`src/rtl/decoder_pkg.sv`:
```
`default_nettype none
// ============================================================================
// Module   : decoder_pkg
// Brief    : Shared widths, FSM state type and idle/line encoding for the
//            sequenced 5-to-32 decoder. DECODER_ACTIVE_LOW_EN selects
//            inverted (one-cold) output polarity.
// Revision : 1.0 - initial release
// ============================================================================
package decoder_pkg;

    localparam int IDX_W = 5;
    localparam int OUT_W = 32;

    typedef enum logic [1:0] {
        IDLE = 2'd0,
        HOLD = 2'd1,
        WAIT = 2'd2
    } state_t;

`ifdef DECODER_ACTIVE_LOW_EN
    localparam logic [OUT_W-1:0] OUT_IDLE = {OUT_W{1'b1}};
`else
    localparam logic [OUT_W-1:0] OUT_IDLE = {OUT_W{1'b0}};
`endif

    // XOR with the idle pattern turns one-hot into one-cold when inverted.
    function automatic logic [OUT_W-1:0] decode_idx(input logic [IDX_W-1:0] idx);
        logic [OUT_W-1:0] v;
        v      = '0;
        v[idx] = 1'b1;
        return v ^ OUT_IDLE;
    endfunction

endpackage
`default_nettype wire

```
`src/rtl/decoder_fifo2.sv`:
```
`default_nettype none
// ============================================================================
// Module   : decoder_fifo2
// Brief    : Two-entry index FIFO with 1-bit pointers and occupancy count.
// Revision : 1.0 - initial release
// ============================================================================
module decoder_fifo2
    import decoder_pkg::*;
(
    input  logic             clk,
    input  logic             rst,
    input  logic             i_push,
    input  logic             i_pop,
    input  logic [IDX_W-1:0] i_data,
    output logic [IDX_W-1:0] o_data,
    output logic [1:0]       o_count,
    output logic             o_full,
    output logic             o_empty
);

    logic [IDX_W-1:0] r_mem [0:1];
    logic             r_wptr;
    logic             r_rptr;
    logic [1:0]       r_count;
    logic             w_do_push;
    logic             w_do_pop;

    assign w_do_push = i_push && !o_full;
    assign w_do_pop  = i_pop && !o_empty;

    always_ff @(posedge clk) begin
        if (w_do_push) begin
            r_mem[r_wptr] <= i_data;
        end
    end

    always_ff @(posedge clk) begin
        if (rst) begin
            r_wptr  <= 1'b0;
            r_rptr  <= 1'b0;
            r_count <= 2'd0;
        end else begin
            if (w_do_push) begin
                r_wptr <= ~r_wptr;
            end
            if (w_do_pop) begin
                r_rptr <= ~r_rptr;
            end
            case ({w_do_push, w_do_pop})
                2'b10:   r_count <= r_count + 2'd1;
                2'b01:   r_count <= r_count - 2'd1;
                default: r_count <= r_count;
            endcase
        end
    end

    assign o_data  = r_mem[r_rptr];
    assign o_count = r_count;
    assign o_full  = (r_count == 2'd2);
    assign o_empty = (r_count == 2'd0);

endmodule
`default_nettype wire

```
`src/rtl/decoder_32bit_seq.sv`:
```
`default_nettype none
// ============================================================================
// Module   : decoder_32bit_seq
// Brief    : Buffered 5-to-32 decoder; each strobe is held for at least
//            HOLD_CYCLES cycles then released on out_ready. Define
//            DECODER_ACTIVE_LOW_EN for one-cold (inverted) output.
// Revision : 1.0 - initial release
// ============================================================================
module decoder_32bit_seq
    import decoder_pkg::*;
#(
    parameter int HOLD_CYCLES = 1
) (
    input  logic             clk,
    input  logic             rst,
    input  logic [IDX_W-1:0] i,
    input  logic             gs,
    output logic             in_ready,
    output logic [OUT_W-1:0] out,
    output logic             out_valid,
    input  logic             out_ready,
    output logic             eo
);

    localparam int             CNT_W        = $clog2(HOLD_CYCLES + 1);
    localparam logic [CNT_W-1:0] c_cnt_load = CNT_W'(HOLD_CYCLES - 1);
    localparam state_t         c_load_state = (HOLD_CYCLES == 1) ? WAIT : HOLD;

    state_t           r_state;
    state_t           w_state_next;
    logic [CNT_W-1:0] r_cnt;
    logic [CNT_W-1:0] w_cnt_next;
    logic [OUT_W-1:0] r_out;
    logic [OUT_W-1:0] w_out_next;
    logic             r_valid;
    logic             w_valid_next;

    logic             w_push;
    logic             w_pop;
    logic [IDX_W-1:0] w_fifo_data;
    logic [1:0]       w_count;
    logic             w_full;
    logic             w_empty;

    assign in_ready = !w_full && !rst;
    assign w_push   = gs && in_ready;

    decoder_fifo2 u_fifo (
        .clk     (clk),
        .rst     (rst),
        .i_push  (w_push),
        .i_pop   (w_pop),
        .i_data  (i),
        .o_data  (w_fifo_data),
        .o_count (w_count),
        .o_full  (w_full),
        .o_empty (w_empty)
    );

    always_comb begin
        w_state_next = r_state;
        w_cnt_next   = r_cnt;
        w_out_next   = r_out;
        w_valid_next = r_valid;
        w_pop        = 1'b0;

        case (r_state)
            IDLE: begin
                w_pop = !w_empty;
            end
            HOLD: begin
                w_cnt_next = r_cnt - 1'b1;
                if (r_cnt == CNT_W'(1)) begin
                    w_state_next = WAIT;
                end
            end
            WAIT: begin
                if (out_ready) begin
                    if (!w_empty) begin
                        w_pop = 1'b1;
                    end else begin
                        w_out_next   = OUT_IDLE;
                        w_valid_next = 1'b0;
                        w_state_next = IDLE;
                    end
                end
            end
            default: begin
                w_state_next = IDLE;
            end
        endcase

        // A pop always coincides with loading the next strobe (back-to-back).
        if (w_pop) begin
            w_state_next = c_load_state;
            w_cnt_next   = c_cnt_load;
            w_out_next   = decode_idx(w_fifo_data);
            w_valid_next = 1'b1;
        end
    end

    always_ff @(posedge clk) begin
        if (rst) begin
            r_state <= IDLE;
            r_cnt   <= '0;
            r_out   <= OUT_IDLE;
            r_valid <= 1'b0;
        end else begin
            r_state <= w_state_next;
            r_cnt   <= w_cnt_next;
            r_out   <= w_out_next;
            r_valid <= w_valid_next;
        end
    end

    assign out       = r_out;
    assign out_valid = r_valid;
    assign eo        = (w_count == 2'd0) && (r_state == IDLE);

endmodule
`default_nettype wire

```
`config.mk`:
```
export PLATFORM = asap7
export DESIGN_NAME = decoder_32bit_seq
export DESIGN_NICKNAME = d
export VERILOG_FILES = /design/src/rtl/decoder_pkg.sv /design/src/rtl/decoder_fifo2.sv /design/src/rtl/decoder_32bit_seq.sv
export SDC_FILE = /design/constraint.sdc
export NUM_CORES = 1
export LEC_CHECK = 0
export ABC_AREA = 1
export CORE_MARGIN = 2
export CORE_UTILIZATION = 60
export CORNER = WC
export DETAILED_ROUTE_END_ITERATION = 8
export DONT_BUFFER_PORTS = 1
export GPL_TIMING_DRIVEN = 0
export PLACE_DENSITY_LB_ADDON = 0.05
export SLEW_MARGIN = 40
export SYNTH_ARGS = -nofsm -noshare
export SYNTH_HDL_FRONTEND = slang
export SYNTH_SLANG_ARGS = --single-unit
```
`constraint.sdc`:
```
# times in ps, capacitances in fF
create_clock -name clk -period 710 [get_ports clk]
set_clock_uncertainty 10 [all_clocks]
set_input_delay 142 -clock clk [delete_from_list [all_inputs] [get_ports clk]]
set_output_delay 142 -clock clk [all_outputs]
set_load 3 [all_outputs]
```
Word level (Yosys, flattened, before mapping)
Memories as Yosys holds them, arrays and structs flattened. A register that Yosys moved wholly into a read port is not among the register bits.
Cells that the tools add are included.
{"block": "totals", "ff_bits": 40, "mem_bits_rw": 10, "input_bits": 9, "out_inout_bits": 35, "wordCells": 71, "mem_count": 1}
{"block": "classes", "add_sub_neg": 3, "magnitude_cmp": 2, "eq_ne": 12, "n_mux": 23, "bitwise_logic": 3, "reduce_logical": 19}
{"memory": "u_fifo.r_mem", "words": 2, "word_bits": 5, "read_ports": 1, "rd_clocked_by_memory_dff": 1, "write_ports": 1, "line": "decoder_fifo2.sv:21", "text": "logic [IDX_W-1:0] r_mem [0:1];"}
{"op": "two-way mux 32 bit", "n": 4}
{"op": "two-way mux 1 bit", "n": 11}
{"op": "two-way mux 2 bit", "n": 4}
{"op": "AND reduction 4 bit", "n": 2}
{"op": "nonzero test 2 bit", "n": 4}
{"op": "== test 2 bit (second input constant)", "n": 3}
{"op": "logical AND 1 bit", "n": 6}
{"op": "< comparator 5 x 6 -> 1 bit (second input constant)", "n": 1}
{"op": "inequality test 3 x 2 -> 1 bit (second input constant)", "n": 2}
{"op": "case mux 2 bit (3 select lines)", "n": 1}
{"op": "demux 1 bit (select 5 bit)", "n": 1}
{"op": ">= comparator 5 x 1 -> 1 bit (second input constant)", "n": 1}
{"op": "== test 2 x 1 -> 1 bit (second input constant)", "n": 2}
{"op": "logical NOT 2 bit", "n": 2}
{"op": "inequality test 2 x 1 -> 1 bit (second input constant)", "n": 2}
{"op": "inequality test 2 bit (second input constant)", "n": 2}
{"op": "case mux 2 bit (2 select lines)", "n": 1}
{"op": "logical NOT 1 bit", "n": 3}
{"op": "inequality test 3 x 1 -> 1 bit (second input constant)", "n": 1}
{"op": "inverter 1 bit", "n": 3}
{"op": "AND reduction 3 bit", "n": 1}
{"op": "adder 2 x 1 -> 2 bit (second input constant)", "n": 1}
{"op": "case mux 1 bit (2 select lines)", "n": 1}
{"op": "OR reduction 2 bit", "n": 1}
{"op": "2 further kinds", "n": 2}

Depth between registers and ports, before layout
Gate-level depths: netlist of the first run.
{"block": "depth", "word_depth": 7, "mapped_depth": 8, "depth_no_buf": 7}

By module
A second synthesis of the first run with hierarchy kept.
{"block": "hier_totals", "hier_cells": 295, "hier_area_um2": 36.319}
{"module": "decoder_32bit_seq", "n_inst": 1, "cells_each": 203, "area_per_inst_um2": 24.596, "seq_area_each_um2": 9.623}
{"module": "decoder_fifo2", "n_inst": 1, "cells_each": 92, "area_per_inst_um2": 11.722, "seq_area_each_um2": 4.374}

Worst setup path after synthesis of the first run
No wires, ideal clock.
{"block": "synth_path", "path_type": "input port to flip-flop", "start": "in rst", "end": "reg u_fifo.r_count[0] (netlist: u_fifo.o_count[0])", "setup_time_ps": 29.8, "t_arrival_ps": 368.6, "required_ps": 670.2, "slack_ps": 301.6, "path_stages": 6, "n_path_buf": 1, "cell_sequence": "BUFx6f > AOI21x1 > NAND2x2 > XOR2x2 > AND2x2 > NOR2x2"}
{"block": "synth_between", "elab_chain_len": 6, "word_cells_on_any_way": 8, "cone_classes": "2 x eq/ne; 1 x mux; 5 x reduce/logical"}
{"item": "start: declaration", "line": "decoder_32bit_seq.sv:15", "text": "input logic rst,"}
{"item": "logical NOT 1 bit *", "line": "decoder_32bit_seq.sv:45", "text": "assign in_ready = !w_full && !rst;"}
{"item": "logical AND 1 bit *", "line": "decoder_32bit_seq.sv:45"}
{"item": "via in_ready", "line": "decoder_32bit_seq.sv:18", "text": "output logic in_ready,"}
{"item": "logical AND 1 bit *", "line": "decoder_32bit_seq.sv:46", "text": "assign w_push = gs && in_ready;"}
{"item": "logical AND 1 bit *", "line": "decoder_fifo2.sv:28", "text": "assign w_do_push = i_push && !o_full;"}
{"item": "== test 2 x 1 -> 1 bit / == test 2 bit (equally long branches)", "line": "decoder_fifo2.sv:49", "text": "case ({w_do_push, w_do_pop})"}
{"item": "case mux 2 bit (2 select lines) / nonzero test 2 bit (equally long branches)"}
{"item": "end signal: assignment", "line": "decoder_fifo2.sv:50", "text": "2'b10: r_count <= r_count + 2'd1;"}
{"item": "end signal: assignment", "line": "decoder_fifo2.sv:51", "text": "2'b01: r_count <= r_count - 2'd1;"}
{"item": "end signal: assignment", "line": "decoder_fifo2.sv:52", "text": "default: r_count <= r_count;"}
{"item": "end: declaration", "line": "decoder_fifo2.sv:24", "text": "logic [1:0] r_count;"}
The timed path passes the listed nets; every way through them passes the cells marked *.
A chain may end at the register's enable or synchronous reset.

==> results of run 1 <==
==> power breakdown <==
part / total, uW / internal (uW) / leakage, uW / switching, uW
combinational: 131 / 44.5 / 0.260 / 86.2
sequential: 95.9 / 85.7 / 0.128 / 10.0
clock: 29.7 / 10.2 / 0.00955 / 19.6
total: 257 / 140 / 0.398 / 116
==> cell usage in the layout, fill, tap and decap left out, drive strengths merged <==
cell type and instances:
NOR3 5, OA21 4, AOI21 35, BUF 19, AND2 3, XNOR2 1
DFFHQN 48, XOR2 1, OAI21 11, AO21 12, INV 45, NOR2 20
AND3 4, NAND2 75
==> cell families after synthesis <==
| logic type | synth area share (%) |
|---|---|
| flip-flops | 40.4 |
| buffers and inverters | 9.42 |
| AND/OR/NAND/NOR | 29.4 |
| AO/OA/AOI/OAI | 19.9 |
| XOR/XNOR | 0.925 |
==> metrics by stage <==
| step | instance area, um2 | worst slack, ps | util (%) | hold slack (ps) |
|---|---|---|---|---|
| floorplan | 34.7 | 302 | - | 94.0 |
| global placement | 36.2 | 288 | 66.2 | 96.6 |
| detailed placement | 36.2 | 286 | 66.2 | 97.9 |
| CTS | 36.9 | 253 | 67.5 | 40.2 |
| global route | 36.9 | 238 | 67.5 | 33.9 |
| finish | 36.9 | 257 | 67.5 | 40.5 |
==> layer usage <==
layer,up-vias,share of wire (%),GRT usage (%)
M7,-,0,0
M6,0,0,0
M5,0,4.3,1.63
M4,23,11,3.35
M3,76,45,10.2
M2,1063,40,10.6
M1,853,-,-
==> final cells by class <==
class	count	area [um2]	area share, %
Buffer	12	1.34	3.63
Clock buffer	7	0.598	1.62
Clock inverter	1	0.0729	0.197
Inverter	44	1.92	5.21
Multi-Input combinational cell	171	17.4	47.2
Sequential cell	48	14.0	37.9
Tap cell	54	1.57	4.27
==> sequential cells by signal, indices dropped and copies added (netlist names), named ones only <==
name / cells
u_fifo.r_wptr: 1
out_valid: 1
u_fifo.r_mem: 10
u_fifo.o_count: 2
u_fifo.r_rptr: 1
out: 32
==> path summary, 6_finish.rpt <==
check	startpoint	slack, ps	cells after the start	end
worst max-delay path	out_valid	257	2	eo
worst min register to register	u_fifo.r_mem[0][4]	97	2	u_fifo.r_mem[0][4]
worst max register to register	u_fifo.o_count[1]	314	6	u_fifo.o_count[0]
worst min-delay path	i[0]	40	1	u_fifo.r_mem[0][0]
==> Yosys cell counts <==
cell type             instances  area [um2]
NAND2x1_ASAP7_75t_R          72        6.30
DFFHQNx1_ASAP7_75t_R         48        14.0
INVx1_ASAP7_75t_R            44        1.92
AOI21x1_ASAP7_75t_R          35        4.08
NOR2x1_ASAP7_75t_R           17        1.49
OAI21x1_ASAP7_75t_R          11        1.28
AO21x1_ASAP7_75t_R            7       0.612
AO21x2_ASAP7_75t_R            5       0.510
NOR3x1_ASAP7_75t_R            5       0.802
BUFx2_ASAP7_75t_R             4       0.292
BUFx3_ASAP7_75t_R             4       0.350
OA21x2_ASAP7_75t_R            4       0.408
AND2x2_ASAP7_75t_R            3       0.262
AND3x1_ASAP7_75t_R            3       0.262
BUFx6f_ASAP7_75t_R            3       0.437
NAND2x2_ASAP7_75t_R           3       0.437
NOR2x2_ASAP7_75t_R            3       0.437
AND3x4_ASAP7_75t_R            1       0.204
BUFx12f_ASAP7_75t_R           1       0.262
XNOR2x2_ASAP7_75t_R           1       0.160
XOR2x2_ASAP7_75t_R            1       0.160
==> results.md, run 1 <==
* DRT M2 WL at 223 um
* Overall overflow remaining after global route at 0
* Synth unique cells at 21
* Leakage power at 0.398 uW
* Standard cell with the maximum stage delay on the critical path: DFFHQNx1_ASAP7_75t_R
* Final slew viol count at 0
* DRC viols at 0
* Summed negative setup slack over all endpoints at 0 ps
* Maximum number of pins on one net before global-route repair at 15
* Total of buffers placed on input and output ports at 0
* Via count of the routed design at 2015
* Average cell area after synthesis at 0.126 um2
* Sort of element at the start of the critical path: flip-flop
* Die width at 11.6 um
* Summed instance area of the synthesized netlist at 34.7 um2
* Ratio of routed vias to standard cells at 5.98
* Timing-limited maximum frequency at 2.21 GHz
* Final nets at 291
* Crit Path Category: flip-flop to output port
* Final non-filler cell total at 337
* Crit path buf inv count at 1
* Final total power at 257 uW
* Estimated wirelength of the detail-placed design at 428 um
* Total clock buffers created by CTS at 5
* Nature of the critical path endpoint: output port
* Flops & latches, synth at 48
* Biggest cell delay along the critical path at 113 ps
* Total GRT Usage at 5.26%
* M4 layer wire length in the routed design at 61 um
* First-pass DRT Iterations at 2
* Class of the tightest hold or removal check: input port to flip-flop
* Pwr per Cell Area at 6950 mW/mm2
* RSZ-0062 raised after global routing: false
* Max-cap check violation count at 0
* Layout Area Growth over Synthesis at 6.48%
* Final WL at 559 um
* Arr. time, crit path at 301 ps
* Post-DR wirelength/cell at 1.66 um
* Count of synthesis-stage warnings from yosys at 1
* Post-CTS Repair Setup Buffers at 0
* Post-cts hold buffer count at 0
* Final Setup Violations at 0
* Sequential share of the synthesized area at 40.4%
* Via count of the first global-routing pass at 1956
* CTS tree: built
* Final-report hold violation count at 0
* Post-layout minimum cycle time at 453 ps
* Peak VDD IR at 1.70 mV
* Global-route wire length before repair at 921 um
* Maximum clock insertion buffer count at 2
* Iter 0 DRT Violations at 99
* Post-Syn Nets at 284
* Cell Rows at 27
* Ant diodes at 0
* Worst rel slew slack at 53.2%
* Die Outline Area at 135 um2
* Outcome: complete, no violations
* Category of cells accounting for the largest share of critical-path delay: flip-flops
* Die boundary height at 11.6 um
* Data required time at the worst endpoint at 558 ps
* Number of placed I/O pins at 44
* Final cycle utilization of the critical path at 63.9%
* Post-synthesis instance total at 275
* H-tree levels at 2
* Pin slew with the least headroom to its limit at 150 ps
* Root Driver: BUFx2_ASAP7_75t_R
* Placed Instances at 329
* Routed Antenna Nets at 0
* Later-pin clock latency in the skew report at 85 ps
* Detailed-routed wire length on M3 at 250 um
* Routability-driven placement congestion ratio at 0.535
* Cells traversed along the worst timing path: INVx1 -> NOR2x1
* Filler cell count in the final layout at 303
* Count of instances resized after the clock tree is built at 0
* Starting density of the core at 63.4%
* Floorplan Core Area at 54.7 um2
* Clock Sinks at 48
* Fraction of final layout cells with drive strength greater than 1 at 14.5%
* Clock Pin Slew Worst Setup and Hold Paths at 67 ps
* CP max FO at 4
(Power assumes the default switching activity.)
==> inputs of run 2 (changes only) <==
==> constraint.sdc (replaced) <==
# times in ps, capacitances in fF
create_clock -name clk -period 430 [get_ports clk]
set_clock_uncertainty 10 [all_clocks]
set_input_delay 86 -clock clk [delete_from_list [all_inputs] [get_ports clk]]
set_output_delay 86 -clock clk [all_outputs]
set_load 3 [all_outputs]
==> results.md, run 2 (synthesis gave the netlist of run 1 again) <==
* Pwr per Cell Area at 11300 mW/mm2
* Final nets at 298
* Final WL at 561 um
* Sort of element at the start of the critical path: flip-flop
* Cells traversed along the worst timing path: INVx1 -> AOI21x1 -> NAND2x2 -> XOR2x2 -> AND2x2 -> NOR2x2
* Crit Path Category: flip-flop to flip-flop
* Filler cell count in the final layout at 296
* M4 layer wire length in the routed design at 59 um
* Later-pin clock latency in the skew report at 86 ps
* Total of buffers placed on input and output ports at 0
* Clock Sinks at 48
* Peak VDD IR at 2.82 mV
* Post-DR wirelength/cell at 1.63 um
* Standard cell with the maximum stage delay on the critical path: DFFHQNx1_ASAP7_75t_R
* RSZ-0062 raised after global routing: false
* Total GRT Usage at 5.27%
* Layout Area Growth over Synthesis at 7.95%
* Fraction of final layout cells with drive strength greater than 1 at 16.6%
* Die boundary height at 11.6 um
* Class of the tightest hold or removal check: input port to flip-flop
* Worst rel slew slack at 53.3%
* Number of flip-flops in the largest register at 32
* H-tree levels at 2
* Ant diodes at 0
* Crit path buf inv count at 1
* Most frequent standard cell in the layout excluding fill and tap cells: NAND2x1_ASAP7_75t_R
* Most used cells in the layout excluding fill and tap cells: 72 x NAND2x1_ASAP7_75t_R, 48 x DFFHQNx1_ASAP7_75t_R, 44 x INVx1_ASAP7_75t_R
* CTS tree: built
* Floorplan Core Area at 54.7 um2
* Clock Pin Slew Worst Setup and Hold Paths at 69 ps
* Iter 0 DRT Violations at 95
* Pin slew with the least headroom to its limit at 149 ps
* Total clock buffers created by CTS at 5
* Final Setup Violations at 0
* Die width at 11.6 um
* Overall overflow remaining after global route at 0
* Routed Antenna Nets at 0
* Global-route wire length before repair at 927 um
* DRC viols at 0
* Biggest cell delay along the critical path at 114 ps
* Maximum number of pins on one net before global-route repair at 15
* Post-CTS Repair Setup Buffers at 0
* Via count of the routed design at 2030
* Root Driver: BUFx2_ASAP7_75t_R
* Final total power at 425 uW
* Maximum clock insertion buffer count at 2
* Cell Rows at 27
* Summed negative setup slack over all endpoints at 0 ps
* Detailed-routed wire length on M3 at 255 um
* CP max FO at 4
* First-pass DRT Iterations at 2
* Final-report hold violation count at 0
* Post-Place Setup Slack at 45.5 ps
* Category of cells accounting for the largest share of critical-path delay: flip-flops
* Post-layout minimum cycle time at 398 ps
* Max-cap check violation count at 0
* Leakage power at 0.404 uW
* Via count of the first global-routing pass at 1980
* Nature of the critical path endpoint: flip-flop
* Starting density of the core at 63.4%
* Routability-driven placement congestion ratio at 0.535
* DRT M2 WL at 225 um
* Number of placed I/O pins at 44
* Estimated wirelength of the detail-placed design at 428 um
* Final slew viol count at 0
* Arr. time, crit path at 450 ps
* Data required time at the worst endpoint at 483 ps
* Ratio of routed vias to standard cells at 5.90
* Setup ws final at 32.3 ps
* Multi-input gate area at 17.4 um2
* Outcome: complete, no violations
* Final cycle utilization of the critical path at 92.5%
* Die Outline Area at 135 um2
* Timing-limited maximum frequency at 2.51 GHz
* Area taken by flip-flops and latches at 14.0 um2
run 2: changes by cell type in the layout (fill, tap and decap cells not counted):
cell / before / now
BUFx2_ASAP7_75t_R: 9 / 16
run 2: routing by layer:
| layer | vias to the layer above | part of all wire [%] | track usage (%) |
|---|---|---|---|
| M1 | 867 | - | - |
| M2 | 1062 | 40 | 10.8 |
| M3 | 76 | 45 | 10.3 |
| M4 | 25 | 11 | 3.11 |
| M5 | 0 | 3.7 | 1.54 |
| M6 | 0 | 0 | 0 |
| M7 | - | 0 | 0 |
run 2: worst register-to-register path: cells and delay by family (launching register included):
kind / cells / stage delay (ps)
AND/OR/NAND/NOR: 3 / 93
flip-flops: 1 / 114
buffers and inverters: 1 / 35
AO/OA/AOI/OAI: 1 / 65
XOR/XNOR: 1 / 58
run 2: final timing paths:
path | start | to | slack [ps] | depth (start not counted)
max | u_fifo.o_count[1] | u_fifo.o_count[0] | 32 | 6
min | out_ready | out_valid | 11 | 2
max reg2reg | u_fifo.o_count[1] | u_fifo.o_count[0] | 32 | 6
min reg2reg | u_fifo.r_mem[0][4] | u_fifo.r_mem[0][4] | 97 | 2
run 2: timing repair:
item / CTS / global route
gates resized for setup: 0 / 0
endpoints found under the hold margin: 13 / 0
hold buffers: 7 / 0
run 2: through the flow:
step | instance area [um2] | cells | utilization, % | hold slack, ps
after CTS | 37.4 | 344 | 68.4 | 7.94
after floorplan | 34.7 | 275 | - | 88.7
after global placement | 36.2 | 329 | 66.2 | 89.0
final | 37.4 | 344 | 68.4 | 11.0
after detailed placement | 36.2 | 329 | 66.2 | 89.3
after global routing | 37.4 | 344 | 68.4 | 2.72
run 2: area by class of cell:
type	instances	share of cell area, %
Buffer	12	3.58
Clock buffer	7	1.60
Clock inverter	1	0.195
Inverter	44	5.14
Multi-Input combinational cell	171	46.5
Sequential cell	48	37.4
Tap cell	54	4.21
Timing Repair Buffer	7	1.36
run 2: report_power, final:
part	switching [uW]	internal (uW)	leakage, uW
registers	16.5	142	0.128
clock network	32.5	16.8	0.00955
logic	143	74.1	0.267
total	192	232	0.404
==> inputs of run 3 (changes only) <==
--- a/config.mk
+++ b/config.mk
@@ -9,6 +9,7 @@
 export CORE_MARGIN = 2
 export CORE_UTILIZATION = 60
 export CORNER = WC
+export CTS_BUF_LIST = BUFx8_ASAP7_75t_R
 export DETAILED_ROUTE_END_ITERATION = 8
 export DONT_BUFFER_PORTS = 1
 export GPL_TIMING_DRIVEN = 0
==> results.md, run 3 (synthesis gave the netlist of run 1 again) <==
* Class of the tightest hold or removal check: input port to flip-flop
* Floorplan Core Area at 54.7 um2
* Post-cts hold buffer count at 0
* Depth of the worst hold-timing path at 1
* Worst R2R Path Depth at 7
* Pwr per Cell Area at 12000 mW/mm2
* RSZ-0062 raised after global routing: false
* Via count of the routed design at 2009
* Root Driver: BUFx8_ASAP7_75t_R
* Outcome: complete, no violations
* Most used routing layer: M2
* CTS tree: built
* Proportion of power drawn by combinational gates at 47.8%
* Most used cells in the layout excluding fill and tap cells: 72 x NAND2x1_ASAP7_75t_R, 48 x DFFHQNx1_ASAP7_75t_R, 44 x INVx1_ASAP7_75t_R
* Cells traversed along the worst timing path: NAND2x2 -> INVx1 -> NOR2x1 -> AND3x1 -> BUFx3 -> NAND2x1 -> AOI21x1
* Post-CTS Repair Setup Buffers at 0
* Later-pin clock latency in the skew report at 69 ps
* Final-report hold violation count at 0
* Global-route wire length before repair at 923 um
* Maximum number of pins on one net before global-route repair at 15
* Max-cap check violation count at 0
* Total clock buffers created by CTS at 5
* Total GRT Usage at 5.22%
* Ant diodes at 0
* Maximum clock insertion buffer count at 2
* First-pass DRT Iterations at 2
* Global routing usage on M2 at 10.7%
* Clock Pin Slew Worst Setup and Hold Paths at 26 ps
* Final slew viol count at 0
* Layout Area Growth over Synthesis at 8.29%
* Standard cell with the maximum stage delay on the critical path: DFFHQNx1_ASAP7_75t_R
* Placed instance area at 36.2 um2
* Overall overflow remaining after global route at 0
* Nature of the critical path endpoint: flip-flop
* Final core occ at 68.6%
* Estimated wirelength of the detail-placed design at 428 um
* Final WL at 559 um
* H-tree levels at 2
* Starting density of the core at 63.4%
* Final nets at 291
* Via count of the first global-routing pass at 1948
* Peak VDD IR at 3.13 mV
* Arr. time, crit path at 421 ps
* Worst rel slew slack at 53.7%
* Global-route track usage on M3 at 10.3%
* Fraction of M4 tracks used by global routing at 2.99%
* Timing-limited maximum frequency at 2.60 GHz
* Switching power at 192 uW
* Number of flip-flops in the largest register at 32
* Leakage power at 0.412 uW
* CP max FO at 8
* Routability-driven placement congestion ratio at 0.535
* Part of the total power dissipated in sequential elements at 35.2%
* Die boundary height at 11.6 um
* Fraction of final layout cells with drive strength greater than 1 at 14.5%
* Post-layout minimum cycle time at 385 ps
* Crit Path Category: flip-flop to flip-flop
* Total of buffers placed on input and output ports at 0
* Iter 0 DRT Violations at 81
* Die Outline Area at 135 um2
* Die width at 11.6 um
* Post-DR wirelength/cell at 1.66 um
* Ratio of routed vias to standard cells at 5.96
* DRC viols at 0
* Sort of element at the start of the critical path: flip-flop
* Data required time at the worst endpoint at 466 ps
* Clock Sinks at 48
* Pin slew with the least headroom to its limit at 148 ps
* Design area at 37.5 um2
* Switching Fraction at 42.4%
* Most frequent standard cell in the layout excluding fill and tap cells: NAND2x1_ASAP7_75t_R
* Number of placed I/O pins at 44
* Summed negative setup slack over all endpoints at 0 ps
* Biggest cell delay along the critical path at 110 ps
* Routed Antenna Nets at 0
* Part of the total power dissipated in the clock network at 17.0%
* Final cycle utilization of the critical path at 89.4%
* Count of instances resized after the clock tree is built at 0
* Internal power contribution at 260 uW
* Setup ws final at 45.4 ps
* Final Setup Violations at 0
* Cell Rows at 27
* Post-Place Setup Slack at 45.5 ps
[run 3: through the flow]
stage / power, uW / std cells / hold slack, ps
6_report: 452 / 337 / 12.4
5_1_grt: 469 / 337 / 10.1
4_1_cts: 455 / 337 / 12.3
3_5_place_dp: 381 / 329 / 89.3
3_3_place_gp: 379 / 329 / 89.0
2_1_floorplan: 359 / 275 / 88.7
[run 3: final timing paths]
check                                   startpoint                 end  slack, ps
worst min-delay path                          i[0]  u_fifo.r_mem[0][0]         12
worst max-delay path             u_fifo.o_count[0]              out[0]         45
worst max register to register   u_fifo.o_count[0]              out[0]         45
worst min register to register  u_fifo.r_mem[0][4]  u_fifo.r_mem[0][4]         99
[run 3: layout make-up]
cell class	instances	area (um2)
clock buffer	7	1.22
tap	54	1.57
clock inverter	1	0.0729
sequential	48	14.0
multi-input combinational	171	17.4
fill	294	17.2
inverter	44	1.92
buffer	12	1.34
[run 3: power groups by stage]
stage               sequential [uW]  combinational, uW  clock [uW]
floorplan                       161                198           0
global placement                163                216           0
detailed placement              163                217           0
CTS                             159                218        77.9
global route                    161                228        80.4
finish                          159                216        76.8
[run 3: worst max-delay path, delay by kind of cell (launching register included)]
family	cells	cell delay, ps
compound gates	1	19
buf+inv	2	70
flops	1	110
simple gates	4	149
[run 3: metal layers]
layer	wire length, um	vias to the layer above	part of all wire (%)
M1	-	853	-
M2	221	1055	40
M3	252	77	45
M4	61	24	11
M5	23	0	4.1
M6	0	0	0
M7	0	-	0
